$ cat src/rtl/level_fifo.sv
`default_nettype none
// ============================================================================
// Module   : level_fifo
// Summary  : Single-clock show-ahead FIFO with occupancy level, threshold flags,
//            edge- or level-triggered requests and sticky overflow/underflow.
// Revision : 1.0
// ============================================================================
module level_fifo #(
  parameter int WIDTH       = 8,
  parameter int DEPTH       = 256,
  parameter int ADDR_WIDTH  = 8,
  parameter int STROBE_MODE = 1,
  parameter int AF_THRESH   = DEPTH - 4,
  parameter int AE_THRESH   = 4
) (
  input  logic                  clk,
  input  logic                  reset,
  input  logic                  flush,
  input  logic [WIDTH-1:0]      d,
  input  logic                  write,
  input  logic                  read,
  output logic [WIDTH-1:0]      q,
  output logic                  empty,
  output logic                  full,
  output logic                  lastbyte,
  output logic                  almost_empty,
  output logic                  almost_full,
  output logic [ADDR_WIDTH:0]   level,
  output logic                  overflow,
  output logic                  underflow
);

  localparam int                  IDX_W     = (DEPTH > 1) ? $clog2(DEPTH) : 1;
  localparam logic [ADDR_WIDTH:0] FULL_LVL  = (ADDR_WIDTH + 1)'(DEPTH);
  localparam logic [ADDR_WIDTH:0] AF_LVL    = (ADDR_WIDTH + 1)'(AF_THRESH);
  localparam logic [ADDR_WIDTH:0] AE_LVL    = (ADDR_WIDTH + 1)'(AE_THRESH);
  localparam logic [ADDR_WIDTH-1:0] LAST_ADDR = ADDR_WIDTH'(DEPTH - 1);

  logic [WIDTH-1:0]      mem [DEPTH];
  logic [ADDR_WIDTH-1:0] raddr;
  logic [ADDR_WIDTH-1:0] waddr;
  logic                  prev_write;
  logic                  prev_read;
  logic                  wr_req;
  logic                  rd_req;
  logic                  wr_ok;
  logic                  rd_ok;

  // Pointers wrap at DEPTH, which need not be a power of two.
  function automatic logic [ADDR_WIDTH-1:0] bump(input logic [ADDR_WIDTH-1:0] p);
    return (p == LAST_ADDR) ? '0 : p + 1'b1;
  endfunction

  generate
    if (STROBE_MODE != 0) begin : g_edge_req
      assign wr_req = prev_write & ~write;
      assign rd_req = prev_read  & ~read;
    end else begin : g_level_req
      assign wr_req = write;
      assign rd_req = read;
    end
  endgenerate

  // A full FIFO still takes a write when a read frees a slot on the same edge.
  always_comb begin
    rd_ok = 1'b0;
    wr_ok = 1'b0;
    rd_ok = rd_req && (level != '0);
    wr_ok = wr_req && ((level != FULL_LVL) || rd_ok);
  end

  always_ff @(posedge clk) begin
    if (wr_ok && !flush && !reset) begin
      mem[waddr[IDX_W-1:0]] <= d;
    end
  end

  always_ff @(posedge clk or posedge reset) begin
    if (reset) begin
      raddr      <= '0;
      waddr      <= '0;
      level      <= '0;
      prev_write <= 1'b0;
      prev_read  <= 1'b0;
      overflow   <= 1'b0;
      underflow  <= 1'b0;
    end else begin
      prev_write <= write;
      prev_read  <= read;
      if (flush) begin
        raddr     <= '0;
        waddr     <= '0;
        level     <= '0;
        overflow  <= 1'b0;
        underflow <= 1'b0;
      end else begin
        if (wr_ok) begin
          waddr <= bump(waddr);
        end
        if (rd_ok) begin
          raddr <= bump(raddr);
        end
        case ({wr_ok, rd_ok})
          2'b10:   level <= level + 1'b1;
          2'b01:   level <= level - 1'b1;
          default: level <= level;
        endcase
        if (wr_req && !wr_ok) begin
          overflow <= 1'b1;
        end
        if (rd_req && (level == '0)) begin
          underflow <= 1'b1;
        end
      end
    end
  end

  assign q            = mem[raddr[IDX_W-1:0]];
  assign empty        = (level == '0);
  assign full         = (level == FULL_LVL);
  assign lastbyte     = (level == (ADDR_WIDTH + 1)'(1));
  assign almost_full  = (level >= AF_LVL);
  assign almost_empty = (level <= AE_LVL);

endmodule
`default_nettype wire
$ cat config.mk
export PLATFORM = asap7
export DESIGN_NAME = level_fifo
export DESIGN_NICKNAME = d
export VERILOG_FILES = /design/src/rtl/level_fifo.sv
export SDC_FILE = /design/constraint.sdc
export NUM_CORES = 2
export LEC_CHECK = 0
export ABC_CLOCK_PERIOD_IN_PS = 630
export BUFFER_PORTS_ARGS = -buffer_cell BUFx2_ASAP7_75t_R
export CAP_MARGIN = 15
export CORE_MARGIN = 1
export CORE_UTILIZATION = 57
export CORNER = WC
export DETAILED_ROUTE_END_ITERATION = 12
export PLACE_DENSITY = 0.85
export SYNTH_ARGS = -nofsm -noshare
export SYNTH_HDL_FRONTEND = slang
export SYNTH_SLANG_ARGS = --single-unit
$ cat constraint.sdc
# times in ps, capacitances in fF
create_clock -name clk -period 630 [get_ports clk]
set_input_delay 126 -clock clk [delete_from_list [all_inputs] [get_ports clk]]
set_output_delay 126 -clock clk [all_outputs]
set_load 1 [all_outputs]
## Yosys cells after proc, flatten, opt, wreduce, memory -nomap -nowiden

Memory sizes are Yosys's and may differ from the RTL's.
Cells that the tools add are included.

- $add $sub $neg: 4
- $lt $le $gt $ge: 2
- Equal/unequal tests: 7
- Multiplexer cells: 14
- Bitwise operators: 4
- Reduce and logical (&&, ||, !) cells: 17

Operators with widths:

| kind | count |
|---|---|
| 8-bit 2-to-1 mux | 6 |
| 9-bit case mux with 2 select lines | 1 |
| 8-bit by 1-bit adder with 8-bit output (second input constant) | 2 |
| 8-bit == test (second input constant) | 2 |
| 9-bit by 1-bit adder with 9-bit output (second input constant) | 1 |
| 9-bit by 1-bit == test with 1-bit output (second input constant) | 1 |
| 9-bit == test (second input constant) | 1 |
| 9-bit by 8-bit greater-or-equal comparator with 1-bit output (second input constant) | 1 |
| 9-bit by 3-bit <= comparator with 1-bit output (second input constant) | 1 |
| 9-bit zero test | 1 |
| 9-bit 2-to-1 mux | 1 |
| 9-bit inequality test (second input constant) | 1 |
| 9-bit nonzero test | 1 |
| 9-bit by 1-bit subtractor with 9-bit output (second input constant) | 1 |
| 2-bit nonzero test | 4 |
| 1-bit logical AND | 6 |
| 1-bit 2-to-1 mux | 6 |
| 1-bit zero test | 3 |
| 3-bit nonzero test | 1 |
| 1-bit bitwise AND | 2 |
| 2-bit by 1-bit == test with 1-bit output (second input constant) | 1 |
| 2-bit == test (second input constant) | 1 |
| 1-bit NOT | 2 |
| 1-bit logical OR | 1 |

- Bits in registers: 29
- RAM bits: 2,048
- Output and inout port bits: 24
- Logic and storage cells: 56
- Memories kept: 1

Memory list:

| name | words | width | read ports | clocked after memory_dff | write ports | line | source |
|---|---|---|---|---|---|---|---|
| mem | 256 | 8 | 1 | 0 | 1 | 39 | `logic [WIDTH-1:0] mem [DEPTH];` |

## Logic depth before layout (Yosys ltp)

- Depth after elaboration: 9
- Gate-level depth with buffers: 11

## Worst setup path before layout

OpenSTA, ideal clock, no wires.

- Path kind: register -> output
- Start: register raddr[0]
- End: output q[7]
- Arrival: 551.1 ps
- Data required time: 504.0 ps
- Path slack: -47.1 ps
- Stages on the path, launching flop included: 11
- Path buffers: 3
- Cells stage by stage: DFFASRHQNx1 > INVx1 > BUFx2 > BUFx2 > BUFx2 > NAND2x1 > AO33x2 > OR3x1 > AO32x1 > OR4x1 > AND4x1

- Longest elaborated chain between the ends: 1

RTL lines:

| what | line | source |
|---|---|---|
| start, declared | 40 | `logic [ADDR_WIDTH-1:0] raddr;` |
| start signal, assigned | 101 | `raddr <= bump(raddr);` |
| memory read 256 x 8 bit | -- |  |
| end, declared | 22 | `output logic [WIDTH-1:0] q,` |

Every way passes these cells.

## Worst setup path after layout

- Start: register raddr[0]
- End: output q[6]

The elaborated chain is that of the path after synthesis.

==> metrics.yaml <==
grt_usage_pct: 14.1
fin_nets: 10600
syn2layout_area_growth_pct: 5.62
ant_nets: 0
drt_iter0_drc: 2640
ys_seq_area_share_pct: 43.1
cts_max_level: 3
min_from: "flush"
initial_core_util_pct: 57.4
layout_worst_path_cycle_share_pct: 146
yosys.area_share.adder_pct: 0
whs_path_depth: 3
rr_endpoint: "mem[61][2]"
drive_gt1_share_pct: 23.8
synth_comb_area_leader: "compound AO/OA/AOI/OAI gates"
powerDensity_mw_per_mm2: 4850
hold_viol_final: 0
rr_startpoint: "level[7]"
cap_violations: 0
reg2reg_depth: 9
dr.pass1.iters: 5
fmax_ghz: 1.08
finalCriticalPeriod_ps: 922
wirelength_mm: 32.5
holdCritPathClass: "in -> reg"
status: "finished, violations left"
cts_sinks: 2077
violations: "setup timing"
clockBufferDepth: 3
synth_compound_area_share_pct: 25.3
cts_tree: "built"
ys_async_sr_fraction_pct: 1.40
slew_violations: 0
syn_area_mm2: 0.00141
synth_simple_gate_area_share_pct: 24.7
p_leak_nw: 20200
grt_max_degree: 74
crit_arrival_ps: 796
dp_hpwl_mm: 21.7
setup_ws_ps: -292
wl_m3_mm: 15.9
yosysWarningCount: 1
clock_tree.root_cell: "BUFx16f"
startpoint_type: "flop"
portBuffers: 36
postSynthCellCount: 10700
hold_slack_ps: 22.5
num_vias: 96200
rsz0062_at_grt: "true"
first_global_vias: 85100
rows: 183
dieArea_mm2: 0.00268
place.gp.congestion: 0.644
route.m4.wl_mm: 5.20
synthFlopType: "DFFHQNx1"
peakVddDrop_mv: 2.99
setup_violations: 8
worstSetupEndpointType: "primary output"
final_cell_mix: "2,301 x AO21x1, 2,048 x DFFHQNx1, 1,932 x NOR2x1, 595 x OA211x2, 578 x NAND2x1"
crit_fanout: 49
die_w_um: 51.7
viasPerCell: 8.66
grt_pass1_wl_mm: 48.2
worst-setup-path-type: "reg -> out"
cts_buffers: 111
cp.required_ps: 504
ys_seq_elements: 2077
post_drt_wl_per_cell_um: 2.93
pin_count: 37
core-area_mm2: 0.00245
worstSkewPairLatency_ps: 153
chipHeight_um: 51.7
layout_commonest_cell: "AO21x1"
tightest_slew_ps: 259
placed_area_mm2: 0.00141
cts.clk_slew.worst_paths_ps: 23
finClkSkew_ps: 20.0
relSlewSlack_pct: 19.0
remaining_drc_errors: 0
avgSynthCellArea_um2: 0.131
ff2ff_setup_slack_ps: 3
final_area_mm2: 0.00149
n_antenna_cell: 0
yosys.area_share.xor_xnor_pct: 0.159
overflow: 0
wl_m2_mm: 10.5
synth_cell_type_count: 41
min_to: "level[1]"
## cells by family after synthesis
group / after synthesis
other: 1
AOI/OAI and AO/OA: 3481
buffers and inverters: 1348
DFF: 2077
and+or+nand+nor: 3812
xor gates and xnor gates: 14
## timing repair
action / 4_1_cts / 5_1_grt
gates cloned: 8 / 3
pin swaps: 27 / 33
setup buffers: 4 / 43
endpoints found under the setup margin: 94 / 343
resized for setup: 140 / 21
endpoints found under the hold margin: 15 / 0
hold buffers: 3 / 0
## where the power goes
| group | leakage [nW] | internal (mW) | total (mW) | switching, mW |
|---|---|---|---|---|
| clock network | 1380 | 1.68 | 2.78 | 1.10 |
| logic | 12000 | 0.578 | 1.23 | 0.644 |
| registers | 6810 | 3.15 | 3.21 | 0.0577 |
| total | 20200 | 5.40 | 7.22 | 1.80 |
## worst max-delay path: stages (launching register included)
cell,delay [ps]
DFFASRHQNx1,95
BUFx3,45
BUFx12f,34
BUFx10,47
OR2x2,47
OA211x2,54
AOI211x1,36
OA33x2,57
AO21x1,42
OA33x2,56
AND4x2,69
BUFx3,36
## registers in the layout (all words and copies together), names as in the netlist
register	count
mem	2048
level	9
raddr	8
waddr	8
overflow	1
prev_read	1
prev_write	1
underflow	1
## area by class of cell
class                   instances  area, µm²
clock buffers                 179       59.8
repair inverters                1      0.321
well taps                     458       13.4
flip-flops and latches       2077        608
inverters                     394       17.6
fillers                     10400        966
tie cells                      29       1.27
multi-input cells            7308        709
clock inverters                31       4.51
repair buffers                631       74.7
## synthesized netlist by cell type, types with 53 or more instances
cell / n / area [µm²]
AND2x2: 338 / 29.6
AND3x1: 188 / 16.4
AO21x1: 2301 / 201
AOI211x1: 240 / 42.0
BUFx2: 780 / 56.9
BUFx3: 102 / 8.92
DFFHQNx1: 2048 / 597
INVx1: 392 / 17.1
NAND2x1: 578 / 50.6
NOR2x1: 1931 / 169
NOR2x2: 129 / 18.8
OA211x2: 595 / 69.4
OA21x2: 53 / 5.41
OAI21x1: 119 / 13.9
OR2x2: 367 / 32.1
OR4x1: 162 / 16.5
## metrics by stage
step | setup TNS, ps | power [mW] | cells | setup WS [ps] | utilization (%)
3_5_place_dp | -9286 | 4.46 | 10800 | -142 | 57.5
3_3_place_gp | -5914 | 4.45 | 10800 | -143 | 57.5
2_1_floorplan | -1.95 | 4.25 | 10800 | -0.285 | -
5_1_grt | -2439 | 7.34 | 11100 | -307 | 60.7
6_report | -2275 | 7.22 | 11100 | -292 | 60.7
4_1_cts | -2295 | 7.19 | 11100 | -291 | 60.4
## metal layers
metal	global-route usage, %	up-vias	share of wire [%]
M7	0	-	0.015
M5	2.59	48	2.6
M2	32.1	52200	32
M6	0.154	8	0.19
M1	-	35900	-
M3	29.1	7429	49
M4	4.79	630	16
## how the worst max path moves through the flow
stage | from | end | slack (ps) | cells past startpoint
finish | raddr[0] | q[6] | -292 | 11
global route | raddr[0] | q[2] | -307 | 12
CTS | raddr[0] | q[5] | -291 | 11
detailed placement | raddr[0] | q[6] | -142 | 12
global placement | raddr[0] | q[6] | -143 | 12
floorplan | raddr[0] | q[0] | -0.3 | 9
Note: power is estimated with default switching activity, not from simulation.
